==> src/rtl/fetch_pkg.sv <==
// Shared types for the instruction prefetcher: FSM states, in-flight tag and bus encodings.
package fetch_pkg;

  localparam int unsigned PC_STEP_DEFAULT = 4;

  typedef enum logic [1:0] {
    ST_IDLE  = 2'd0,
    ST_RUN   = 2'd1,
    ST_FAULT = 2'd2
  } fetch_state_t;

  typedef enum logic [1:0] {
    TRANS_IDLE   = 2'b00,
    TRANS_BUSY   = 2'b01,
    TRANS_NONSEQ = 2'b10,
    TRANS_SEQ    = 2'b11
  } bus_trans_t;

  typedef enum logic {
    RESP_OKAY  = 1'b0,
    RESP_ERROR = 1'b1
  } bus_resp_t;

  typedef struct packed {
    logic        epoch;
    logic [31:0] address;
  } inflight_tag_t;

endpackage

==> src/rtl/fetch_queue.sv <==
// Synchronous FIFO between the bus data phase and decode; flush empties it in one cycle.
module fetch_queue #(
  parameter int unsigned DEPTH = 4,
  parameter int unsigned WIDTH = 32
) (
  input  logic                           clock,
  input  logic                           reset,
  input  logic                           i_push,
  input  logic                           i_pop,
  input  logic                           i_flush,
  input  logic [WIDTH-1:0]               i_data,
  output logic                           o_valid,
  output logic [WIDTH-1:0]               o_data,
  output logic [$clog2(DEPTH+1)-1:0]     o_count
);
  localparam int unsigned AW = $clog2(DEPTH);
  localparam int unsigned CW = $clog2(DEPTH + 1);
  localparam logic [CW-1:0] FULL_C = CW'(DEPTH);

  logic [WIDTH-1:0] r_mem [DEPTH];
  logic [AW-1:0]    r_wr_ptr;
  logic [AW-1:0]    r_rd_ptr;
  logic [CW-1:0]    r_count;
  logic             w_do_push;
  logic             w_do_pop;

  assign w_do_push = i_push && (r_count != FULL_C);
  assign w_do_pop  = i_pop && (r_count != {CW{1'b0}});

  // Storage, pointers and fill count.
  always_ff @(posedge clock or negedge reset) begin
    if (!reset) begin
      for (int i = 0; i < int'(DEPTH); i++) begin
        r_mem[i] <= {WIDTH{1'b0}};
      end
      r_wr_ptr <= {AW{1'b0}};
      r_rd_ptr <= {AW{1'b0}};
      r_count  <= {CW{1'b0}};
    end else if (i_flush) begin
      r_wr_ptr <= {AW{1'b0}};
      r_rd_ptr <= {AW{1'b0}};
      r_count  <= {CW{1'b0}};
    end else begin
      if (w_do_push) begin
        r_mem[r_wr_ptr] <= i_data;
        r_wr_ptr        <= r_wr_ptr + AW'(1);
      end
      if (w_do_pop) begin
        r_rd_ptr <= r_rd_ptr + AW'(1);
      end
      r_count <= r_count + {{(CW-1){1'b0}}, w_do_push} - {{(CW-1){1'b0}}, w_do_pop};
    end
  end

  assign o_valid = (r_count != {CW{1'b0}});
  assign o_data  = r_mem[r_rd_ptr];
  assign o_count = r_count;

endmodule

==> src/rtl/fetch_prefetch_unit.sv <==
// Instruction prefetcher: owns the PC, pipelines fetches over the bus and buffers them for decode.
// Build option FETCH_BURST_EN: back-to-back sequential fetches are marked SEQ instead of NONSEQ.
module fetch_prefetch_unit
  import fetch_pkg::*;
#(
  parameter int unsigned QUEUE_DEPTH = 4,
  parameter logic [31:0] RESET_PC    = 32'h0000_0000,
  parameter int unsigned PC_STEP     = PC_STEP_DEFAULT
) (
  input  logic                               clock,
  input  logic                               reset,
  input  logic                               i_redirect,
  input  logic [31:0]                        i_redirect_pc,
  output logic [31:0]                        o_bus_address,
  output logic                               o_bus_write,
  output logic [1:0]                         o_bus_trans,
  input  logic                               i_bus_ready,
  input  logic                               i_bus_response,
  input  logic [31:0]                        i_bus_read_data,
  input  logic                               i_bus_available,
  output logic                               o_to_decode_valid,
  output logic [31:0]                        o_to_decode_data,
  input  logic                               i_to_decode_ready,
  output logic                               o_fault,
  output logic [31:0]                        o_fault_pc,
  output logic [$clog2(QUEUE_DEPTH+1)-1:0]   o_occupancy
);
  localparam int unsigned   CW      = $clog2(QUEUE_DEPTH + 1);
  localparam logic [CW-1:0] DEPTH_C = CW'(QUEUE_DEPTH);
  localparam logic [31:0]   STEP_C  = 32'(PC_STEP);

  fetch_state_t  r_state;
  logic          r_epoch;
  logic [31:0]   r_pc;
  logic [1:0]    r_trans;
  logic          r_dp_valid;
  inflight_tag_t r_dp_tag;
  logic          r_fault;
  logic [31:0]   r_fault_pc;
  logic [CW-1:0] r_occupancy;

  logic          w_addr_done;
  logic          w_dp_done;
  logic          w_stale;
  logic          w_push;
  logic          w_fault_evt;
  logic          w_drop;
  logic          w_pop;
  logic          w_run_next;
  logic          w_issue;
  logic          w_dp_valid_next;
  logic          w_q_valid;
  logic [31:0]   w_q_data;
  logic [CW-1:0] w_q_count;
  logic [CW-1:0] w_occ_next;
  logic [1:0]    w_trans_next;

  // Bus phase completion, queue traffic and next-cycle issue decision.
  always_comb begin
    w_addr_done     = (r_trans != TRANS_IDLE) && i_bus_ready;
    w_dp_done       = r_dp_valid && i_bus_ready;
    w_stale         = i_redirect || (r_dp_tag.epoch != r_epoch) || (r_state != ST_RUN);
    w_push          = w_dp_done && !w_stale && (i_bus_response == RESP_OKAY)
                      && (w_q_count != DEPTH_C);
    w_fault_evt     = w_dp_done && !w_stale && (i_bus_response == RESP_ERROR);
    w_drop          = w_dp_done && !w_push;
    w_pop           = w_q_valid && i_to_decode_ready;
    w_dp_valid_next = i_bus_ready ? w_addr_done : r_dp_valid;
    // After a redirect only the transfer still on the bus keeps its slot reserved.
    if (i_redirect) begin
      w_occ_next = {{(CW-1){1'b0}}, w_dp_valid_next};
    end else begin
      w_occ_next = r_occupancy + {{(CW-1){1'b0}}, w_addr_done}
                   - {{(CW-1){1'b0}}, w_pop} - {{(CW-1){1'b0}}, w_drop};
    end
    w_run_next = i_redirect || ((r_state == ST_RUN) && !w_fault_evt)
                 || ((r_state == ST_IDLE) && i_bus_available);
    w_issue    = w_run_next && i_bus_available && (w_occ_next < DEPTH_C);
    if (!i_redirect && (r_trans != TRANS_IDLE) && !i_bus_ready) begin
      w_trans_next = r_trans;
    end else if (w_issue) begin
`ifdef FETCH_BURST_EN
      w_trans_next = (!i_redirect && (r_trans != TRANS_IDLE)) ? TRANS_SEQ : TRANS_NONSEQ;
`else
      w_trans_next = TRANS_NONSEQ;
`endif
    end else begin
      w_trans_next = TRANS_IDLE;
    end
  end

  // Fetch FSM with the PC, epoch, in-flight tag and status registers.
  always_ff @(posedge clock or negedge reset) begin
    if (!reset) begin
      r_state     <= ST_IDLE;
      r_epoch     <= 1'b0;
      r_pc        <= RESET_PC;
      r_trans     <= TRANS_IDLE;
      r_dp_valid  <= 1'b0;
      r_dp_tag    <= {1'b0, 32'h0000_0000};
      r_fault     <= 1'b0;
      r_fault_pc  <= 32'h0000_0000;
      r_occupancy <= {CW{1'b0}};
    end else begin
      r_trans     <= w_trans_next;
      r_dp_valid  <= w_dp_valid_next;
      r_occupancy <= w_occ_next;
      if (w_addr_done) begin
        r_dp_tag <= {r_epoch, r_pc};
      end
      if (i_redirect) begin
        r_state <= ST_RUN;
        r_epoch <= ~r_epoch;
        r_pc    <= i_redirect_pc;
        r_fault <= 1'b0;
      end else begin
        if (w_addr_done) begin
          r_pc <= r_pc + STEP_C;
        end
        case (r_state)
          ST_IDLE: begin
            if (i_bus_available) begin
              r_state <= ST_RUN;
            end
          end
          ST_RUN: begin
            if (w_fault_evt) begin
              r_state    <= ST_FAULT;
              r_fault    <= 1'b1;
              r_fault_pc <= r_dp_tag.address;
            end
          end
          ST_FAULT: r_state <= ST_FAULT;
          default:  r_state <= ST_IDLE;
        endcase
      end
    end
  end

  fetch_queue #(
    .DEPTH (QUEUE_DEPTH),
    .WIDTH (32)
  ) u_queue (
    .clock   (clock),
    .reset   (reset),
    .i_push  (w_push),
    .i_pop   (w_pop),
    .i_flush (i_redirect),
    .i_data  (i_bus_read_data),
    .o_valid (w_q_valid),
    .o_data  (w_q_data),
    .o_count (w_q_count)
  );

  assign o_bus_address     = r_pc;
  assign o_bus_write       = 1'b0;
  assign o_bus_trans       = r_trans;
  assign o_to_decode_valid = w_q_valid;
  assign o_to_decode_data  = w_q_data;
  assign o_fault           = r_fault;
  assign o_fault_pc        = r_fault_pc;
  assign o_occupancy       = r_occupancy;

endmodule

==> config.mk <==
export PLATFORM = asap7
export DESIGN_NAME = fetch_prefetch_unit
export DESIGN_NICKNAME = d
export VERILOG_FILES = /design/src/rtl/fetch_pkg.sv /design/src/rtl/fetch_queue.sv /design/src/rtl/fetch_prefetch_unit.sv
export SDC_FILE = /design/constraint.sdc
export NUM_CORES = 1
export LEC_CHECK = 0
export BUFFER_PORTS_ARGS = -buffer_cell BUFx4_ASAP7_75t_R
export CAP_MARGIN = 20
export CORE_AREA = 2.5 2.5 27 27.2
export CORNER = TC
export CTS_CLUSTER_DIAMETER = 25
export DETAILED_ROUTE_END_ITERATION = 8
export DIE_AREA = 0 0 29.5 29.7
export PLACE_DENSITY = 0.54
export SYNTH_ARGS = -nofsm -noshare
export SYNTH_HDL_FRONTEND = slang
export SYNTH_SLANG_ARGS = --single-unit
==> constraint.sdc <==
# times in ps, capacitances in fF
create_clock -name clock -period 470 [get_ports clock]
set_input_delay 94 -clock clock [delete_from_list [all_inputs] [get_ports clock]]
set_output_delay 94 -clock clock [all_outputs]
set_load 2 [all_outputs]
# After elaboration in Yosys (flattened, before gate mapping)
# Cells that the tools add are included.
# totals
register_bits,242
latchBits,0
ram_bits,0
romBits,0
input_bits,71
out_inout_bits,104
wordCells,102
n_memories,0
# op_classes
n_addsub,8
n_mul,0
div,0
order_cmp,4
eq_ne,7
shifts,0
n_mux,23
bitwise_logic,5
reduce_logical,38
# ops
op,count
2-to-1 mux 32 bit,5
bitwise mux 128 bit,1
binary-select mux 32 bit (select 2 bit),1
demux 32 bit (select 2 bit),1
"adder 32 x 3 -> 32 bit, second input constant",1
logical AND 1 bit,17
2-to-1 mux 2 bit,8
nonzero test 2 bit,6
"!= test 3 bit, second input constant",3
subtractor 3 x 1 -> 3 bit,3
adder 3 x 1 -> 3 bit,2
"greater-or-equal comparator 3 bit, second input constant",2
2-to-1 mux 3 bit,2
NOT 2 -> 3 bit,2
one-hot mux 2 bit (3 select lines),1
AND reduction 2 bit,3
logical NOT 1 bit,5
"adder 2 x 1 -> 2 bit, second input constant",2
logical OR 1 bit,4
2-to-1 mux 1 bit,4
"less-than comparator 3 x 1 -> 1 bit, second input constant",1
"less-than comparator 3 bit, second input constant",1
NOT 1 bit,3
AND reduction 3 bit,1
other kinds (6),6

# Logic depth before layout (Yosys ltp)
# Gate-level depths: netlist of the first run.
# logic_depth
ltp_word,14
ltp_mapped,11
mapped_depth_nobuf,11

# Modules after synthesis
# Synthesis of the first run repeated with hierarchy kept, for this count alone.
# hier_totals
cells_unflattened,1298
area_unflattened_um2,181.536
# by_module_without_submodules
mod,n_inst,cells_each,area_each_um2,seq_area_each_um2
fetch_queue,1,782,104.699,51.176
fetch_prefetch_unit,1,516,76.837,40.182

# Least setup slack after synthesis of the first run
# Ideal clock, no wire load.
# synth_timing
path_type,in2reg
from,input i_redirect
to,register r_trans[1] (netlist: o_bus_trans[1])
setup_ps,19.0
arrival_time_ps,451.7
required_time_ps,451.0
slack_ps,-0.7
path_stages,10
n_path_buf,1
cell_sequence,BUFx2 -> OR5x1 -> OR3x1 -> INVx1 -> OR3x1 -> FAx1 -> OR5x1 -> OA21x2 -> XNOR2x2 -> AO31x2
# synth_via
elab_chain_len,13
word_cells_on_any_way,22
cone_classes,add/sub (1); order compare (1); mux (2); reduce/logical (18)
# synth_lines
item,line,rtl
"start, declared",fetch_prefetch_unit.sv:12,"input logic i_redirect,"
logical OR 1 bit (2 in a row),fetch_prefetch_unit.sv:62,w_stale = i_redirect || (r_dp_tag.epoch != r_epoch) || (r_state != ST_RUN);
logical NOT 1 bit,"fetch_prefetch_unit.sv:63, fetch_prefetch_unit.sv:65",
logical AND 1 bit,"fetch_prefetch_unit.sv:63, fetch_prefetch_unit.sv:65",
logical AND 1 bit,fetch_prefetch_unit.sv:63,w_push = w_dp_done && !w_stale && (i_bus_response == RESP_OKAY)
logical AND 1 bit,fetch_prefetch_unit.sv:64,&& (w_q_count != DEPTH_C);
logical NOT 1 bit,fetch_prefetch_unit.sv:66,w_drop = w_dp_done && !w_push;
logical AND 1 bit,fetch_prefetch_unit.sv:66,
subtractor 3 x 1 -> 3 bit,fetch_prefetch_unit.sv:74,"- {{(CW-1){1'b0}}, w_pop} - {{(CW-1){1'b0}}, w_drop};"
2-to-1 mux 3 bit,fetch_prefetch_unit.sv:70,if (i_redirect) begin
less-than comparator 3 bit,fetch_prefetch_unit.sv:78,w_issue = w_run_next && i_bus_available && (w_occ_next < DEPTH_C);
logical AND 1 bit,fetch_prefetch_unit.sv:78,
2-to-1 mux 2 bit,fetch_prefetch_unit.sv:81,end else if (w_issue) begin
"end signal, assigned",fetch_prefetch_unit.sv:105,r_trans <= w_trans_next;
"end, declared",fetch_prefetch_unit.sv:35,logic [1:0] r_trans;
# Several ways; a longest one is shown, not always the timed one.
# A chain may end at the register's enable or synchronous reset.

# Worst setup path in the final report of the first run
# layout_timing
from,register u_queue.r_rd_ptr[1]
to,output o_to_decode_data[28]
# layout_via
elab_chain_len,4
# layout_lines
item,line,rtl
"start, declared",fetch_queue.sv:22,logic [AW-1:0] r_rd_ptr;
"start signal, assigned",fetch_queue.sv:37,r_rd_ptr <= {AW{1'b0}};
"start signal, assigned",fetch_queue.sv:41,r_rd_ptr <= {AW{1'b0}};
"start signal, assigned",fetch_queue.sv:49,r_rd_ptr <= r_rd_ptr + AW'(1);
NOT 2 -> 3 bit (not written as such),fetch_queue.sv:56,assign o_data = r_mem[r_rd_ptr];
binary-select mux 32 bit (select 2 bit),fetch_queue.sv:56,
2-to-1 mux 32 bit (not written as such) (2 in a row),fetch_queue.sv:56,
"end, declared",fetch_prefetch_unit.sv:22,"output logic [31:0] o_to_decode_data,"
# Every way passes these cells. The select of a mux whose other input is x is not followed.

==> flow_summary_export.csv, run 1 <==
group,metric,value,unit
sta,hold_violations,0,
critical_path,crit_path_max_fanout,75,
synthesis,ys_types,33,
critical_path,crit_arrival,370,ps
power_and_ir_drop,power,2.371,mW
sta,fmax,2156,MHz
synthesis,syn_avg_cell_area,0.1478,um2
power_and_ir_drop,clockPowerShare,20.2,%
finish,final_util,36.17,%
run,max_cap_viol_count,0,
clock_network,worstSkewPairLatency,87,ps
routing,drt-vias-per-instance,6.637,
finish,drive_above_1_share,33.37,%
global_routing,grt_pass1_vias,10668,
clock_network,clock_tree.root_cell,"BUFx8",
sta,tightest_slew,269.6,ps
finish,fillCellCount,2800,
critical_path,rr_worst_depth,7,
sta,clock-skew-final,10.38,ps
global_routing,overflow,0,
floorplan,rows,90,
clock_network,cts.sinks,241,
floorplan,die_w,29.50,um
critical_path,r2r_start,"r_epoch",
routing,routed-via-count,11833,
synthesis,synth_top_cell_by_area,"DFFASRHQNx1",
finish,final_cell_mix,"241 x DFFASRHQNx1, 241 x TIEHIx1, 196 x NAND2x1",
power_and_ir_drop,p_sw,0.7606,mW
sta,max-slew-margin-rel,15.76,%
sta,tns,0,ps
synthesis,ys_warn_count,1,
routing,wl_m2,1.681,mm
routing,drt_iter0_markers,308,
clock_network,path_clk_slew,20,ps
critical_path,r2r-end,"u_queue.r_mem[92]",
synthesis,syn_area,177.7,um2
finish,n_antenna_cell,0,
clock_network,cts_buffer_depth,3,
synthesis,synth.top_cell.area_share,51.41,%
finish,fin_nets,1669,
synthesis,synthTopCellsByArea,"DFFASRHQNx1 51%, NAND2x1 9.7%, OA21x2 9.4%",
power_and_ir_drop,p_leak,168.9,nW
clock_network,hold_buffers,0,
critical_path,path_class,"reg -> out",
routing,wire_per_inst,2.357,um
clock_network,numCtsBuffers,16,
finish,area_growth,20.99,%
synthesis,ys_ff_latch,241,
floorplan,dieArea,876.2,um2
critical_path,worst_setup_path_end_kind,"output port",
critical_path,rrSetupSlack,42,ps
critical_path,crit_start,"u_queue.r_rd_ptr[1]",
routing,wl,4.203,mm
synthesis,netlist_instances,1202,
power_and_ir_drop,ir_worst_vdd,2.767,mV
power_and_ir_drop,powerDensity,11030,nW/um2
global_routing,grt_max_degree,95,
power_and_ir_drop,p_sw_share,32.08,%
placed_design,io_buffers,172,
power_and_ir_drop,p_seq_share,38.3,%
critical_path,worstPathRequired,376,ps
routing,firstDrtPassIters,4,
hold_path,hp-class,"in -> async",
global_routing,grt_pass1_wl,6.386,mm
sta,period_minus_slack,463.8,ps
sta,drv_slew,0,
run_status,status,"completed",
routing,wl_m4,492,um
critical_path,critPathLaunchType,"register",
sta,setup_viol,0,
routing,route.detailed.drc,0,
power_and_ir_drop,combPwrFrac,41.5,%
placed_design,pre_cts_slack,18.70,ps
global_routing,grtUsageTotal,5.678,%
floorplan,start_util,29.89,%
sta,layout_setup_ws,6.208,ps
synthesis,synthFlopType,"DFFASRHQNx1",
routing,m3_length,1.883,mm
sta,finalCritPeriodShare,98.68,%
floorplan,die_y,29.70,um
synthesis,synthArstFlopShare,100.0,%
floorplan,ios,175,
placed_design,hpwl,2.906,mm
floorplan,core,594.4,um2
power_and_ir_drop,intPower,1.611,mW
clock_network,h-tree-depth,1,
clock_network,cts_tree,"done",
critical_path,cp-endpoint,"o_to_decode_data[28]",
synthesis,yosysSeqAreaShare,51.41,%
placed_design,place.gp.congestion,0.5329,
routing,ant_nets,0,
cell families after synthesis:
group | after synthesis | share of synthesized area, %
xor+xnor | 32 | 2.929
fa+ha+maj | 2 | 0.2297
simple gates | 361 | 18.23
compound gates | 342 | 19.88
other cells | 2 | 0.04923
buf+inv | 222 | 7.269
flops | 241 | 51.41
power by group through the flow:
stage | clock network (mW) | logic (mW) | registers, mW
floorplan | 0 | 0.675 | 0.907
global placement | 0 | 0.994 | 0.922
detailed placement | 0 | 0.999 | 0.922
CTS | 0.492 | 1.00 | 0.911
global route | 0.509 | 1.05 | 0.919
finish | 0.479 | 0.983 | 0.909
routing by layer:
| metal | vias up | GRT usage [%] | part of all wire [%] |
|---|---|---|---|
| M1 | 4404 | - | - |
| M2 | 6815 | 13.22 | 40 |
| M3 | 504 | 10.45 | 45 |
| M4 | 110 | 3.057 | 12 |
| M5 | 0 | 1.218 | 3.5 |
| M6 | 0 | 0 | 0 |
| M7 | - | 0 | 0 |
metrics by stage:
step	instance area [um2]	hold slack, ps	instances
detailed placement	208.7	59.85	1756
global route	215.0	7.806	1783
floorplan	188.3	58.24	1443
finish	215.0	8.660	1783
CTS	214.7	14.47	1781
global placement	208.7	59.20	1756
registers in the layout, indices dropped and copies added (netlist names):
register          flops
u_queue.r_wr_ptr      2
o_fault_pc           32
o_bus_address        32
r_epoch               1
u_queue.o_count       3
r_dp_tag             33
o_occupancy           3
r_dp_valid            1
o_bus_trans           1
o_fault               1
r_state               2
u_queue.r_rd_ptr      2
u_queue.r_mem       128
critical path, stage by stage (launching register included):
cell,delay (ps)
DFFASRHQNx1,72
BUFx10,38
NAND2x2,37
OA211x2,33
AO21x1,20
BUFx4,28
worst min path at each step:
stage                             from           endpoint  slack (ps)
after floorplan           r_dp_tag[32]       r_dp_tag[32]          58
after global routing             reset  u_queue.r_mem[36]           8
after global placement    r_dp_tag[23]     o_fault_pc[23]          59
after CTS                        reset  u_queue.r_mem[36]          14
after detailed placement  r_dp_tag[11]     o_fault_pc[11]          60
final                            reset  u_queue.r_mem[36]           9
timing repair:
item	in CTS	in global routing
setup buffers	0	2
gates resized for setup	0	2
setup endpoints to repair	0	12
final cells by class:
cell class | count | area [um2] | share of cell area (%)
clock buffer | 25 | 6.036 | 2.808
inverter | 145 | 6.342 | 2.950
multi-input combinational | 737 | 73.47 | 34.17
sequential | 241 | 91.36 | 42.49
tap | 180 | 5.249 | 2.441
tie | 243 | 10.63 | 4.944
timing repair buffer | 212 | 21.91 | 10.19
Yosys cell counts (all sizes together), types with 2 or more instances:
cell type / count
AND2: 63
AND3: 12
AO21: 96
AO22: 3
AO221: 2
AO31: 3
AOI21: 33
BUF: 77
DFFASRHQN: 241
FA: 2
INV: 145
NAND2: 198
NAND3: 2
NOR2: 42
OA21: 164
OA211: 34
OAI21: 5
OR2: 3
OR3: 12
OR4: 14
OR5: 13
XNOR2: 29
XOR2: 3
Power figures use the tool's default switching activity.
==> run 2: changes to the inputs <==
--- a/config.mk
+++ b/config.mk
@@ -7,11 +7,11 @@
 export LEC_CHECK = 0
 export BUFFER_PORTS_ARGS = -buffer_cell BUFx4_ASAP7_75t_R
 export CAP_MARGIN = 20
-export CORE_AREA = 2.5 2.5 27 27.2
+export CORE_AREA = 2.5 2.5 23.2 31.6
 export CORNER = TC
 export CTS_CLUSTER_DIAMETER = 25
 export DETAILED_ROUTE_END_ITERATION = 8
-export DIE_AREA = 0 0 29.5 29.7
+export DIE_AREA = 0 0 25.7 34.1
 export PLACE_DENSITY = 0.54
 export SYNTH_ARGS = -nofsm -noshare
 export SYNTH_HDL_FRONTEND = slang
==> run 2 against run 1 <==
Net effect: die area is essentially flat; critical path depth is the same; global-route usage is essentially flat; sequential cell count is the same; largest cell class unchanged.
==> flow_summary_export.csv, run 2 (same netlist as run 1, synthesis figures left out) <==
group,metric,value,unit
run_status,status,"completed",
floorplan,core,595.9,um2
floorplan,die_w,25.70,um
critical_path,worstPathRequired,376,ps
routing,wl_m4,461,um
clock_network,path_clk_slew,17,ps
clock_network,hold_buffers,0,
global_routing,grt_pass1_wl,6.392,mm
power_and_ir_drop,powerDensity,10820,nW/um2
power_and_ir_drop,ir_worst_vdd,3.846,mV
sta,setup_viol,0,
floorplan,ios,175,
routing,route.detailed.drc,0,
routing,firstDrtPassIters,4,
finish,fillCellCount,2864,
power_and_ir_drop,p_sw_share,32.53,%
finish,regArea,91.36,um2
critical_path,path_class,"reg -> out",
power_and_ir_drop,clockPowerShare,19.0,%
power_and_ir_drop,intPower,1.572,mW
critical_path,r2r-end,"o_bus_trans[1]",
routing,drt_iter0_markers,302,
clock_network,worstSkewPairLatency,84,ps
critical_path,worst_setup_path_end_kind,"output port",
finish,top_regs,"u_queue.r_mem: 128 flops, r_dp_tag: 33 flops",
sta,finalCritPeriodShare,91.93,%
clock_network,clock_tree.root_cell,"BUFx8",
sta,fmax,2314,MHz
finish,final_cell_mix,"241 x DFFASRHQNx1, 241 x TIEHIx1, 198 x NAND2x1",
finish,n_antenna_cell,0,
sta,tightest_slew,205.4,ps
finish,regMostFlops,"u_queue.r_mem",
power_and_ir_drop,p_leak,168.3,nW
global_routing,grt_max_degree,65,
critical_path,r2r_start,"r_epoch",
critical_path,rrSetupSlack,43,ps
clock_network,numCtsBuffers,15,
critical_path,critPathLaunchType,"register",
routing,drt-vias-per-instance,6.476,
routing,m3_length,1.987,mm
finish,fin_nets,1671,
clock_network,cts.sinks,241,
finish,multi_input_area,73.35,um2
critical_path,path_cells,"INVx1 -> BUFx3 -> OA211x2 -> AO21x1 -> BUFx4",
routing,routed-via-count,11780,
critical_path,slowest_delay,59,ps
floorplan,rows,107,
clock_network,cts_resized,0,
sta,tns,0,ps
clock_network,cts_tree,"done",
floorplan,die_y,34.10,um
power_and_ir_drop,combPwrFrac,42.1,%
finish,area_growth,21.22,%
placed_design,place.gp.congestion,0.5337,
critical_path,crit_path_max_fanout,24,
routing,wire_per_inst,2.317,um
finish,final_util,36.15,%
sta,clock-skew-final,7.821,ps
routing,wl,4.215,mm
sta,max-slew-margin-rel,35.81,%
clock_network,cts_buffer_depth,3,
power_and_ir_drop,p_sw,0.7584,mW
run,max_cap_viol_count,0,
global_routing,grtUsageTotal,5.658,%
power_and_ir_drop,p_seq_share,39.0,%
finish,largest_register_ffs,128,
hold_path,hp-class,"in -> async",
global_routing,grt_pass1_vias,10594,
sta,hold_violations,0,
critical_path,crit_arrival,338,ps
placed_design,hpwl,2.963,mm
routing,ant_nets,0,
sta,period_minus_slack,432.1,ps
critical_path,rr_worst_depth,12,
critical_path,crit_slowest_cell,"DFFASRHQNx1",
sta,drv_slew,0,
clock_network,h-tree-depth,1,
global_routing,overflow,0,
finish,drive_above_1_share,33.33,%
clock_network,cts_setup_buffers,0,
placed_design,io_buffers,172,
routing,wl_m2,1.596,mm
sta,rsz0062_at_grt,"no",
floorplan,start_util,29.82,%
floorplan,dieArea,876.4,um2
==> run 2: routing by layer <==
layer | part of all wire (%) | track usage [%] | vias up
M3 | 47 | 11.03 | 524
M2 | 38 | 12.37 | 6746
M1 | - | - | 4409
M7 | 0 | 0 | -
M5 | 4.0 | 1.566 | 0
M4 | 11 | 2.736 | 101
M6 | 0 | 0 | 0
==> run 2: critical path: cells and delay by family, from the launching register on <==
family / cells / cell delay [ps]
AOI/OAI and AO/OA: 2 / 75
buffers and inverters: 3 / 115
DFF: 1 / 59
==> run 2: per-stage QoR <==
step	hold WS (ps)	cells	setup WS [ps]	instance area [um2]	total power, mW
after floorplan	58.24	1443	0.5240	188.3	1.582
after global placement	59.23	1792	16.58	209.7	1.914
after detailed placement	59.72	1792	15.03	209.7	1.919
after CTS	8.761	1816	5.878	215.1	2.362
after global routing	6.513	1819	11.24	215.4	2.431
final	8.992	1819	37.93	215.4	2.331
==> run 2: final cells by class <==
type	count	share of cell area, %
Clock inverter	3	0.1151
Timing Repair Buffer	215	10.27
Inverter	145	2.944
Tap cell	214	2.897
Tie cell	243	4.934
Multi-Input combinational cell	737	34.05
Sequential cell	241	42.41
Clock buffer	21	2.376
==> run 2: worst max path at each step <==
stage | start | end | cells past startpoint
finish | u_queue.r_rd_ptr[0] | o_to_decode_data[3] | 5
global route | u_queue.r_rd_ptr[0] | o_to_decode_data[2] | 5
CTS | u_queue.r_rd_ptr[1] | o_to_decode_data[29] | 5
detailed placement | i_bus_ready | o_occupancy[2] | 13
global placement | i_bus_ready | o_occupancy[2] | 13
floorplan | i_redirect | o_occupancy[2] | 11
==> run 2: power groups by stage <==
| stage | logic [mW] | clock network (mW) | registers, mW |
|---|---|---|---|
| floorplan | 0.675 | 0 | 0.907 |
| global placement | 0.990 | 0 | 0.924 |
| detailed placement | 0.995 | 0 | 0.925 |
| CTS | 0.998 | 0.451 | 0.912 |
| global route | 1.04 | 0.469 | 0.920 |
| finish | 0.981 | 0.442 | 0.909 |
